**src/rtl/fifo_reader_pkg.sv**
```systemverilog
// rtl/fifo_reader_pkg.sv - shared FSM encodings and skid depth for the FIFO burst reader
package fifo_reader_pkg;

  typedef enum logic [1:0] {
    S_IDLE  = 2'd0,
    S_READ  = 2'd1,
    S_DRAIN = 2'd2
  } state_t;

  localparam int SKID_DEPTH = 2;

endpackage

```
**src/rtl/stream_skid_buffer.sv**
```systemverilog
// rtl/stream_skid_buffer.sv - 2-entry in-order register buffer; head entry drives the output stream
module stream_skid_buffer
  import fifo_reader_pkg::*;
#(
  parameter int WIDTH = 10
) (
  input  logic             i_Clk,
  input  logic             i_Rst_L,
  input  logic             i_tvalid,
  input  logic [WIDTH-1:0] i_tdata,
  output logic             o_tvalid,
  output logic [WIDTH-1:0] o_tdata,
  input  logic             i_tready,
  output logic [1:0]       o_count
);

  logic [WIDTH-1:0] r_Mem0;
  logic [WIDTH-1:0] r_Mem1;
  logic [1:0]       r_Count;
  logic             w_Pop;

  assign w_Pop    = (r_Count != 2'd0) & i_tready;
  assign o_tvalid = (r_Count != 2'd0);
  assign o_tdata  = r_Mem0;
  assign o_count  = r_Count;

  // r_Mem0 is always the oldest word; a pop shifts r_Mem1 forward
  always_ff @(posedge i_Clk or negedge i_Rst_L) begin
    if (!i_Rst_L) begin
      r_Mem0  <= '0;
      r_Mem1  <= '0;
      r_Count <= 2'd0;
    end else begin
      case ({i_tvalid, w_Pop})
        2'b10: begin
          if (r_Count == 2'd0) begin
            r_Mem0  <= i_tdata;
            r_Count <= 2'd1;
          end else if (r_Count == 2'd1) begin
            r_Mem1  <= i_tdata;
            r_Count <= 2'd2;
          end
        end
        2'b01: begin
          r_Mem0  <= r_Mem1;
          r_Count <= r_Count - 2'd1;
        end
        2'b11: begin
          if (r_Count == 2'd1) begin
            r_Mem0 <= i_tdata;
          end else begin
            r_Mem0 <= r_Mem1;
            r_Mem1 <= i_tdata;
          end
        end
        default: ;
      endcase
      assert (!(i_tvalid && !w_Pop && r_Count == 2'(SKID_DEPTH)))
        else $error("skid buffer push while full");
    end
  end

endmodule

```
**src/rtl/fifo_burst_reader.sv**
```systemverilog
// rtl/fifo_burst_reader.sv - drains a FIFO in fixed bursts onto a valid/ready stream with SOB/EOB markers
module fifo_burst_reader
  import fifo_reader_pkg::*;
#(
  parameter int WIDTH     = 8,
  parameter int BURST_LEN = 16
) (
  input  logic             i_Clk,
  input  logic             i_Rst_L,
  output logic             o_Fifo_Rd_En,
  input  logic             i_Fifo_Rd_DV,
  input  logic [WIDTH-1:0] i_Fifo_Rd_Data,
  input  logic             i_Fifo_Empty,
  input  logic             i_Fifo_AE_Flag,
  output logic             o_Tx_DV,
  output logic [WIDTH-1:0] o_Tx_Data,
  output logic             o_Tx_SOB,
  output logic             o_Tx_EOB,
  input  logic             i_Tx_Ready,
  output logic             o_Busy
);

  localparam int            CW   = $clog2(BURST_LEN + 1);
  localparam logic [CW-1:0] LAST = CW'(BURST_LEN - 1);

  state_t           r_State;
  logic [CW-1:0]    r_Issue_Cnt;
  logic [CW-1:0]    r_Cap_Cnt;
  logic             r_Inflight;
  logic             r_Stall;
  logic [WIDTH+1:0] r_Stall_Head;

  logic [1:0]       w_Buf_Count;
  logic             w_Pop;
  logic [2:0]       w_Credit;
  logic             w_Rd_En;
  logic [WIDTH+1:0] w_Push_Data;
  logic [WIDTH+1:0] w_Head;

  // Occupancy after this cycle's pop; reads stop once buffer + in-flight would exceed the skid depth
  assign w_Pop        = o_Tx_DV & i_Tx_Ready;
  assign w_Credit     = {1'b0, w_Buf_Count} + {2'b00, r_Inflight} - {2'b00, w_Pop};
  assign w_Rd_En      = (r_State == S_READ) & ~i_Fifo_Empty & (w_Credit < 3'(SKID_DEPTH));
  assign o_Fifo_Rd_En = w_Rd_En;
  assign o_Busy       = (r_State != S_IDLE);

  assign w_Push_Data = {(r_Cap_Cnt == '0), (r_Cap_Cnt == LAST), i_Fifo_Rd_Data};
  assign o_Tx_Data   = w_Head[WIDTH-1:0];
  assign o_Tx_SOB    = w_Head[WIDTH+1] & o_Tx_DV;
  assign o_Tx_EOB    = w_Head[WIDTH] & o_Tx_DV;

  stream_skid_buffer #(
    .WIDTH(WIDTH + 2)
  ) u_skid (
    .i_Clk    (i_Clk),
    .i_Rst_L  (i_Rst_L),
    .i_tvalid (i_Fifo_Rd_DV),
    .i_tdata  (w_Push_Data),
    .o_tvalid (o_Tx_DV),
    .o_tdata  (w_Head),
    .i_tready (i_Tx_Ready),
    .o_count  (w_Buf_Count)
  );

  always_ff @(posedge i_Clk or negedge i_Rst_L) begin
    if (!i_Rst_L) begin
      r_State     <= S_IDLE;
      r_Issue_Cnt <= '0;
      r_Cap_Cnt   <= '0;
      r_Inflight  <= 1'b0;
    end else begin
      r_Inflight <= w_Rd_En;
      if (w_Rd_En)      r_Issue_Cnt <= r_Issue_Cnt + CW'(1);
      if (i_Fifo_Rd_DV) r_Cap_Cnt   <= r_Cap_Cnt + CW'(1);
      case (r_State)
        S_IDLE: begin
          if (~i_Fifo_AE_Flag & ~i_Fifo_Empty) begin
            r_State     <= S_READ;
            r_Issue_Cnt <= '0;
            r_Cap_Cnt   <= '0;
          end
        end
        S_READ: begin
          if (w_Rd_En && r_Issue_Cnt == LAST) r_State <= S_DRAIN;
        end
        S_DRAIN: begin
          if (w_Pop && w_Head[WIDTH]) r_State <= S_IDLE;
        end
        default: r_State <= S_IDLE;
      endcase
    end
  end

  always_ff @(posedge i_Clk or negedge i_Rst_L) begin
    if (!i_Rst_L) begin
      r_Stall      <= 1'b0;
      r_Stall_Head <= '0;
    end else begin
      r_Stall      <= o_Tx_DV & ~i_Tx_Ready;
      r_Stall_Head <= {o_Tx_SOB, o_Tx_EOB, o_Tx_Data};
      assert (!(i_Fifo_Rd_DV && !r_Inflight))
        else $error("read data valid with no read in flight");
      assert (!(r_Stall && (!o_Tx_DV || {o_Tx_SOB, o_Tx_EOB, o_Tx_Data} != r_Stall_Head)))
        else $error("stream word changed while stalled");
    end
  end

endmodule
```
**config.mk**
```make
export PLATFORM = ihp-sg13g2
export DESIGN_NAME = fifo_burst_reader
export DESIGN_NICKNAME = d
export VERILOG_FILES = /design/src/rtl/fifo_reader_pkg.sv /design/src/rtl/stream_skid_buffer.sv /design/src/rtl/fifo_burst_reader.sv
export SDC_FILE = /design/constraint.sdc
export NUM_CORES = 1
export LEC_CHECK = 0
export BUFFER_PORTS_ARGS = -buffer_cell sg13g2_buf_2
export CAP_MARGIN = 20
export CORE_ASPECT_RATIO = 1.25
export CORE_MARGIN = 24
export CORE_UTILIZATION = 52
export CTS_CLUSTER_SIZE = 6
export DETAILED_ROUTE_END_ITERATION = 8
export GPL_TIMING_DRIVEN = 0
export PLACE_DENSITY = 0.89
export SYNTH_ARGS = -nofsm -noshare
export SYNTH_HDL_FRONTEND = slang
export SYNTH_SLANG_ARGS = --single-unit
export TNS_END_PERCENT = 1
```
**constraint.sdc**
```tcl
create_clock -name i_Clk -period 1.2 [get_ports i_Clk]
set_clock_uncertainty 0.1 [all_clocks]
set_input_delay 0.24 -clock i_Clk [delete_from_list [all_inputs] [get_ports i_Clk]]
set_output_delay 0.24 -clock i_Clk [all_outputs]
set_load 0.02 [all_outputs]
```
==> flow_summary.ini, run 1 <==
[outcome]
status = finished, violations left
violations = setup timing

[floorplanning]
die_height_um = 140.7
start_util_pct = 55.59
io_pins = 27
rows = 23
dieArea_um2 = 17180
die_x_um = 122.1
core-area_um2 = 6427
nWellTaps = 0

[yosys]
ys_types = 26
syn_nets = 253
synthMuxAreaShare_pct = 2.540
syn_inst = 239
synthXorXnorAreaFrac_pct = 2.032
synth_simple_gate_area_share_pct = 25.60
synth_comb_area_leader = simple AND/OR/NAND/NOR gates
syn_area_um2 = 3573
synth.ff_latch_count = 35
avgSynthCellArea_um2 = 14.95
yosysSeqAreaShare_pct = 48.00
ys_warn_count = 1
synth-compound-area-share_pct = 14.26

[clock_tree]
cts_made_buffers = 9
cts.path.max_buffers = 2
cts.clk_slew.worst_paths_ns = 0.04
cts.sinks = 35
cts_root_buffer = buf_4
clkLatencyLatePin_ns = 0.23
cts_tree = done
h-tree-depth = 3

[critical_path]
worst_ep_required_time_ns = 0.86
start_kind = flip-flop
r2r_cells = 8
end_kind = output port
arrival_ns = 1.05
crit_type = reg2out
crit_fanout = 2

[detailed_routing]
drt-vias-per-instance = 6.592
drc = 0
finalWirelength_mm = 7.789
drt_iter0_drc = 239
antenna_left = 0
avgRoutedWirePerCell_um = 25.45
vias = 2017
drt-pass1-iter-count = 5

[worst_hold_path]
hold_depth = 3
hold_class = in2reg

[flow_run]
max_cap_violations = 0

[placed_design]
dp_slack_ns = -0.2497
port_buffers = 26
dp_hpwl_mm = 5.545
gp_congestion = 0.4629

[power_and_ir_drop]
switching_power_mw = 1.186
p_int_mw = 3.091
power.share.clock_pct = 13.4
peakVddDrop_mv = 6.502
power_density_nw_per_um2 = 972.5
p_seq_share_pct = 55.7
switching_share_pct = 27.72
p_leak_nw = 163.0
combPwrFrac_pct = 30.9

[final_layout]
antenna_cells = 0
drive_gt1_share_pct = 22.55
nets = 317
area_delta_synth_final_pct = 23.11

[timing]
fanout_violations = 0
setup-tns-final_ns = -0.3926
finalSetupViolations = 4
final_max_slew_viol_count = 0
max_slew_margin_pct = 90.95
max_slew.worst_pin.slew_ns = 0.2270
period_needed_ns = 1.390
setup_ws_ns = -0.1904
max_freq_ghz = 0.7192
grt_setup_unrepaired = true
post-route-period-util_pct = 115.9
hold_viol_final = 0
whs_ns = 0.1200

[global_route]
grt_usage_pct = 6.304
antenna_found_initial = 0
overflow = 0
first_global_vias = 1887
grt_max_degree = 9
grt_first_pass_wirelength_mm = 12.04
==> Yosys cell counts, drive strengths merged <==
library cell	instances	area share (%)
dfrbpq	35	48
mux2	5	2.5
nand2b	5	1.3
inv	16	2.4
xor2	3	1.2
nor2	44	8.9
o21ai	24	6.1
nand2	4	0.81
nand3	12	3.0
a221oi	2	0.81
or2	6	1.6
and2	4	1.0
nand4	2	0.61
xnor2	2	0.81
and3	3	1.1
a21oi	7	1.8
nor2b	5	1.3
buf	23	5.1
nor3	12	3.0
nor4	3	1.5
a21o	2	0.71
nand3b	4	1.4
a22oi	16	4.9
==> final timing paths <==
check,from,end,slack [ns]
max,u_skid.o_count[0],o_Fifo_Rd_En,-0.19
min,i_Fifo_Rd_Data[4],u_skid.o_tdata[4],0.12
max reg2reg,u_skid.o_count[0],r_Issue_Cnt[4],-0.09
min reg2reg,r_State[1],r_State[0],0.21
max in group asynchronous,i_Rst_L,u_skid.r_Mem1[6],0.13
min in group asynchronous,i_Rst_L,u_skid.r_Mem1[1],0.31
==> through the flow <==
step	instances	cell area [um2]	total power, mW	utilization [%]
after floorplan	239	3573	3.118	-
after global placement	265	3808	3.399	59.26
after detailed placement	285	3954	3.504	61.52
after CTS	306	4304	4.192	66.97
after global routing	306	4398	4.509	68.44
final	306	4398	4.277	68.44
==> layout by cell type (no fill, tap or decap), drive strengths merged, types with 6 or more instances in the layout <==
master / n
dfrbpq: 35
nor3: 12
or2: 6
o21ai: 24
nor2: 44
nand3: 12
a22oi: 16
a21oi: 7
buf: 85
inv: 21
==> flip-flops by register name, indices dropped and copies added (netlist names) <==
name	cells
r_Inflight	1
u_skid.r_Mem1	10
u_skid.o_count	2
r_Issue_Cnt	5
r_Cap_Cnt	5
r_State	2
u_skid.o_tdata	10
==> routing by layer <==
| layer | global-route usage, % | routed length [um] | vias up |
|---|---|---|---|
| Metal5 | 0 | 39 | - |
| Metal4 | 0.3782 | 688 | 8 |
| Metal3 | 8.645 | 3002 | 131 |
| Metal2 | 17.10 | 4058 | 913 |
| Metal1 | - | - | 965 |
==> kinds of logic (layout without fill, tap and decap cells) <==
| group | after synthesis | in the layout |
|---|---|---|
| buffers and inverters | 39 | 106 |
| and+or+nand+nor | 104 | 104 |
| muxes | 5 | 5 |
| xor gates and xnor gates | 5 | 5 |
| AOI/OAI and AO/OA | 51 | 51 |
| DFF | 35 | 35 |
==> critical path, cell delays in order (launching register included) <==
cell,delay [ns]
dfrbpq_2,0.20
buf_8,0.08
buf_16,0.07
o21ai_1,0.11
nand3_1,0.14
nor2_2,0.12
buf_8,0.10
==> power groups by stage <==
stage	Clock, mW	Sequential [mW]	Combinational (mW)
floorplan	0	2.32	0.797
global placement	0	2.36	1.04
detailed placement	0	2.38	1.12
CTS	0.574	2.37	1.25
global route	0.641	2.42	1.45
finish	0.574	2.38	1.32
==> timing repair <==
item / CTS / global route
hold buffers: 0 / 0
endpoints found under the setup margin: 27 / 27
pin swaps: 8 / 4
resized for setup: 24 / 19
setup buffers: 7 / 0
==> final cells by class <==
type	count	area, um2
multi-input cells	165	1655
repair buffers	53	587.9
clock buffers	9	130.6
inverters	16	88.91
plain buffers	23	192.3
flip-flops and latches	35	1716
fillers	277	2029
clock inverters	5	27.22
Power figures use the tool's default switching activity.
==> run 2: changes to the inputs <==
--- a/config.mk
+++ b/config.mk
@@ -5,6 +5,7 @@
 export SDC_FILE = /design/constraint.sdc
 export NUM_CORES = 1
 export LEC_CHECK = 0
+export ABC_AREA = 1
 export BUFFER_PORTS_ARGS = -buffer_cell sg13g2_buf_2
 export CAP_MARGIN = 20
 export CORE_ASPECT_RATIO = 1.25
@@ -13,7 +14,9 @@
 export CTS_CLUSTER_SIZE = 6
 export DETAILED_ROUTE_END_ITERATION = 8
 export GPL_TIMING_DRIVEN = 0
+export HOLD_SLACK_MARGIN = 0.03
 export PLACE_DENSITY = 0.89
+export RECOVER_POWER = 50
 export SYNTH_ARGS = -nofsm -noshare
 export SYNTH_HDL_FRONTEND = slang
 export SYNTH_SLANG_ARGS = --single-unit
==> flow_summary.ini, run 2 <==
[outcome]
status = finished, violations left
violations = setup timing

[global_route]
overflow = 0
antenna_found_initial = 0
grt_first_pass_wirelength_mm = 10.88
grt_max_degree = 9
grt_usage_pct = 5.771
first_global_vias = 1813

[critical_path]
regToRegStartpoint = u_skid.o_count[0]
arrival_ns = 1.23
crit_buf_inv = 4
cp_cell_sequence = nor2_2 > nor2_2 > inv_2 > nor2_2 > inv_4 > buf_8 > buf_16 > nor2_2 > a221oi_1 > o21ai_1
slowest_stage = dfrbpq_2
crit_type = reg2reg
cp_common_cell = nor2_2
rrSetupSlack_ns = -0.05
start_kind = flip-flop
end_kind = flip-flop
cpPeakStageDelay_ns = 0.22
crit_fanout = 8
crit_family = simple AND/OR/NAND/NOR gates
r2r_cells = 10
worst_ep_required_time_ns = 1.18
crit_path_start = u_skid.o_count[0]
r2r_end = u_skid.o_tdata[2]

[placed_design]
gp_congestion = 0.4589
dp_hpwl_mm = 5.034
port_buffers = 26

[final_layout]
multi_input_area_um2 = 1432
nets = 326
area_delta_synth_final_pct = 23.38
seq_area_um2 = 1720
layout_commonest_cell = inv_1
final_cell_mix = inv_1 (37), dfrbpq_1 (32)
n_fill_cell = 282
drive_gt1_share_pct = 23.17
antenna_cells = 0

[timing]
grt_setup_unrepaired = true
max_slew.worst_pin.slew_ns = 0.2482
whs_ns = 0.1174
max_slew_margin_pct = 90.10
max_freq_ghz = 0.8000
finalSetupViolations = 4
post-route-period-util_pct = 104.2
hold_viol_final = 0
setup_ws_ns = -0.05003
setup-tns-final_ns = -0.1422
period_needed_ns = 1.250
fanout_violations = 0
final_max_slew_viol_count = 0

[yosys]
synth.ff_latch_count = 35
synth.largest_area_cell = dfrbpq_1
ys_types = 23
ys_warn_count = 1
syn_inst = 246
ys.flop_type = dfrbpq_1
yosysTopAreaCellShare_pct = 49.32
synth_area_leaders = dfrbpq_1 (49%), o21ai_1 (7.8%), nor2_1 (6.9%), nand2_1 (6.7%), inv_1 (5.5%)
yosysSeqAreaShare_pct = 49.32
syn_area_um2 = 3476
avgSynthCellArea_um2 = 14.13
syn_nets = 260
synth_common_cells = dfrbpq_1 (35), inv_1 (35), nor2_1 (33)

[detailed_routing]
vias = 1977
wl_metal4_um = 685
drt_iter0_drc = 193
wl_metal3_mm = 2.879
drt-vias-per-instance = 6.276
drt-metal2-wl_mm = 4.260
drt-pass1-iter-count = 4
avgRoutedWirePerCell_um = 24.84
antenna_left = 0
finalWirelength_mm = 7.824
drc = 0

[clock_tree]
cts.clk_slew.worst_paths_ns = 0.04
clkLatencyLatePin_ns = 0.23
holdBufCountCts = 0
cts_made_buffers = 9
cts_root_buffer = buf_4
h-tree-depth = 3
cts.sinks = 35
cts.path.max_buffers = 2
cts_tree = done

[power_and_ir_drop]
p_int_mw = 3.235
switching_share_pct = 31.66
power.share.clock_pct = 12.1
peakVddDrop_mv = 6.921
p_seq_share_pct = 51.6
p_leak_nw = 163.3
switching_power_mw = 1.499
power_density_nw_per_um2 = 1104
combPwrFrac_pct = 36.3

[floorplanning]
io_pins = 27
start_util_pct = 54.81
die_x_um = 121.1
die_height_um = 139.4
core-area_um2 = 6343
nWellTaps = 0
rows = 23
dieArea_um2 = 16890

[worst_hold_path]
hold_depth = 3
worstHoldEndpoint = u_skid.r_Mem1[6]
min-delay-start = i_Fifo_Rd_Data[6]
hold_class = in2reg

[flow_run]
max_cap_violations = 0
run 2: how the worst max path moves through the flow:
stage / to / slack (ns) / cells past startpoint
floorplan: u_skid.o_tdata[2] / 0.1 / 9
finish: u_skid.o_tdata[2] / -0.05 / 10
global placement: u_skid.o_tdata[2] / -0.11 / 8
CTS: u_skid.o_tdata[5] / -0.009 / 9
global route: u_skid.o_tdata[3] / -0.11 / 10
detailed placement: u_skid.o_tdata[2] / -0.29 / 11
run 2: worst register-to-register path, stage by stage, from the launching register on:
cell      delay, ns
dfrbpq_2       0.22
nor2_2         0.05
nor2_2         0.07
inv_2          0.06
nor2_2         0.15
inv_4          0.08
buf_8          0.09
buf_16         0.08
nor2_2         0.05
a221oi_1       0.05
o21ai_1        0.13
run 2: per-stage QoR:
stage / instances / setup slack [ns] / util [%] / total power, mW / instance area, um2
floorplan: 246 / 0.09754 / - / 3.404 / 3476
global placement: 272 / -0.1084 / 58.52 / 3.769 / 3712
detailed placement: 286 / -0.2868 / 60.13 / 3.880 / 3814
CTS: 307 / -0.009161 / 64.13 / 4.518 / 4068
global route: 315 / -0.1134 / 67.62 / 5.001 / 4289
finish: 315 / -0.05003 / 67.62 / 4.734 / 4289
run 2: final cells by class:
| cell class | instances | share of cell area (%) |
|---|---|---|
| Sequential cell | 35 | 40.10 |
| Multi-Input combinational cell | 159 | 33.38 |
| Timing Repair Buffer | 55 | 14.13 |
| Inverter | 37 | 4.992 |
| Buffer | 15 | 3.723 |
| Clock buffer | 9 | 3.046 |
| Clock inverter | 5 | 0.6345 |
run 2: metal layers:
metal / vias up / GRT usage, % / part of all wire [%]
Metal4: 0 / 0.4364 / 8.8
Metal2: 916 / 15.85 / 54
Metal3: 94 / 7.687 / 37
Metal5: - / 0 / 0
Metal1: 967 / - / -
run 2: cells by family after synthesis:
logic type | after synthesis | share of synthesized area (%)
AND/OR/NAND/NOR | 98 | 23.02
XOR/XNOR | 1 | 0.4176
flip-flops | 35 | 49.32
buffers and inverters | 52 | 10.18
AO/OA/AOI/OAI | 60 | 17.06
run 2: power by group through the flow:
stage          Combinational [mW]  Sequential [mW]  Clock, mW
2_1_floorplan                1.02             2.38          0
3_3_place_gp                 1.36             2.41          0
3_5_place_dp                 1.45             2.43          0
4_1_cts                      1.52             2.42      0.573
5_1_grt                      1.89             2.48      0.627
6_report                     1.72             2.44      0.572
run 2: timing repair:
action	CTS	global route
gates cloned	0	0
setup endpoints to repair	20	21
setup buffers	7	8
gates resized for setup	12	22
pin swaps	6	14
==> run 3: changes to the inputs <==
--- a/config.mk
+++ b/config.mk
@@ -5,17 +5,16 @@
 export SDC_FILE = /design/constraint.sdc
 export NUM_CORES = 1
 export LEC_CHECK = 0
-export ABC_AREA = 1
 export BUFFER_PORTS_ARGS = -buffer_cell sg13g2_buf_2
 export CAP_MARGIN = 20
 export CORE_ASPECT_RATIO = 1.25
 export CORE_MARGIN = 24
 export CORE_UTILIZATION = 52
-export CTS_CLUSTER_SIZE = 6
+export CTS_CLUSTER_SIZE = 4
 export DETAILED_ROUTE_END_ITERATION = 8
 export GPL_TIMING_DRIVEN = 0
 export HOLD_SLACK_MARGIN = 0.03
-export PLACE_DENSITY = 0.89
+export PLACE_DENSITY = 0.77
 export RECOVER_POWER = 50
 export SYNTH_ARGS = -nofsm -noshare
 export SYNTH_HDL_FRONTEND = slang
==> flow_summary.ini, run 3 (synthesis results as in run 1) <==
[outcome]
status = finished, violations left
violations = setup timing

[power_and_ir_drop]
peakVddDrop_mv = 10.65
power_density_nw_per_um2 = 966.6
switching_share_pct = 26.77
switching_power_mw = 1.113
p_seq_share_pct = 57.0
p_leak_nw = 158.6
p_int_mw = 3.045
power.share.clock_pct = 13.5
combPwrFrac_pct = 29.5

[global_route]
first_global_vias = 1789
grt_usage_pct = 5.931
grt_first_pass_wirelength_mm = 11.17
overflow = 0
grt_max_degree = 9
antenna_found_initial = 0

[timing]
max_slew.worst_pin.slew_ns = 0.2643
post-route-period-util_pct = 108.9
period_needed_ns = 1.307
finalSetupViolations = 5
setup-tns-final_ns = -0.3314
setup_ws_ns = -0.1065
whs_ns = 0.1214
grt_setup_unrepaired = true
max_freq_ghz = 0.7654
fanout_violations = 0
final_max_slew_viol_count = 0
max_slew_margin_pct = 89.46
hold_viol_final = 0

[placed_design]
port_buffers = 26
dp_hpwl_mm = 5.345
dp_slack_ns = -0.2828
gp_congestion = 0.4719

[critical_path]
crit_family = buffers and inverters
crit_fanout = 4
cp_common_cell = buf_8
crit_type = reg2reg
worst_ep_required_time_ns = 1.21
cp_cell_sequence = buf_8 > o21ai_1 > nand3_1 > buf_1 > buf_2 > buf_8 > nor4_2 > mux2_1
start_kind = flip-flop
slowest_stage = dfrbpq_2
arrival_ns = 1.31
cpPeakStageDelay_ns = 0.20
end_kind = flip-flop
crit_buf_inv = 4

[final_layout]
antenna_cells = 0
final_cell_mix = nor2_1 (42), buf_1 (37), dfrbpq_1 (33)
n_fill_cell = 325
area_delta_synth_final_pct = 20.42
nets = 318
layout_commonest_cell = nor2_1
drive_gt1_share_pct = 19.54

[detailed_routing]
avgRoutedWirePerCell_um = 23.25
finalWirelength_mm = 7.138
drt-vias-per-instance = 6.218
drc = 0
drt-pass1-iter-count = 4
drt-metal2-wl_mm = 4.014
vias = 1909
top_layer_used = Metal4
wl_metal4_um = 338
drt_iter0_drc = 118
antenna_left = 0
wl_metal3_mm = 2.785

[floorplanning]
dieArea_um2 = 17180
io_pins = 27
rows = 23
start_util_pct = 55.59
core-area_um2 = 6427
nWellTaps = 0
die_x_um = 122.1
die_height_um = 140.7

[flow_run]
max_cap_violations = 0

[clock_tree]
cts.path.max_buffers = 2
cts_made_buffers = 9
cts_root_buffer = buf_4
clkLatencyLatePin_ns = 0.22
h-tree-depth = 3
cts.sinks = 35
cts.clk_slew.worst_paths_ns = 0.04
holdBufCountCts = 0
cts_tree = done

[worst_hold_path]
hold_class = in2reg
-- run 3: changes by cell type in the layout (fill, tap and decap cells not counted), sizes merged, moves of 4 or more --
cell	delta
or2	+6
mux2	+5
a21oi	-12
a221oi	-6
nand2	-29
inv	-21
buf	+7
nor3	-5
nand3	+9
nor2b	+4
o21ai	-6
nand2b	+4
and2	+4
a22oi	+13
-- run 3: layout make-up --
type / instances / area, um2 / area share (%)
Timing Repair Buffer: 55 / 567.9 / 13.20
Sequential cell: 35 / 1718 / 39.94
Clock inverter: 5 / 27.22 / 0.6326
Clock buffer: 9 / 130.6 / 3.037
Inverter: 16 / 88.91 / 2.067
Multi-Input combinational cell: 165 / 1608 / 37.37
Buffer: 22 / 161.5 / 3.754
-- run 3: timing repair --
item,CTS,global route
endpoints found under the setup margin,27,27
gates resized for setup,18,15
pin swaps,5,6
endpoints found under the hold margin,0,0
setup buffers,8,1
cloned,0,0
-- run 3: path summary, 6_finish.rpt --
check	from	end	slack [ns]	cells past startpoint
max	u_skid.o_count[0]	r_Issue_Cnt[4]	-0.11	8
max reg2reg	u_skid.o_count[0]	r_Issue_Cnt[4]	-0.11	8
min in group asynchronous	i_Rst_L	u_skid.r_Mem1[8]	0.35	2
max in group asynchronous	i_Rst_L	r_Cap_Cnt[4]	0.09	4
min reg2reg	r_State[1]	r_State[0]	0.20	1
min	i_Fifo_Rd_Data[7]	u_skid.o_tdata[7]	0.12	3
-- run 3: through the flow --
stage	utilization [%]	std cells	power, mW	cell area [um2]
final	66.94	307	4.158	4302
after global routing	66.94	307	4.385	4302
after CTS	65.67	306	4.117	4220
after detailed placement	61.52	285	3.487	3954
after global placement	59.26	265	3.413	3808
after floorplan	-	239	3.118	3573
-- run 3: per-layer routing --
metal | global-route usage [%] | vias up
Metal1 | - | 971
Metal5 | 0 | -
Metal3 | 8.194 | 70
Metal4 | 0.1351 | 0
Metal2 | 16.23 | 868
-- run 3: tightest hold or removal path, stage by stage --
cell and delay, ns:
buf_2 0.07, nor2_1 0.06, nor3_1 0.04
-- run 3: power groups by stage --
stage / Combinational, mW / Clock (mW) / Sequential (mW)
final: 1.23 / 0.560 / 2.37
after floorplan: 0.797 / 0 / 2.32
after CTS: 1.17 / 0.576 / 2.37
after detailed placement: 1.11 / 0 / 2.38
after global routing: 1.35 / 0.621 / 2.42
after global placement: 1.05 / 0 / 2.36
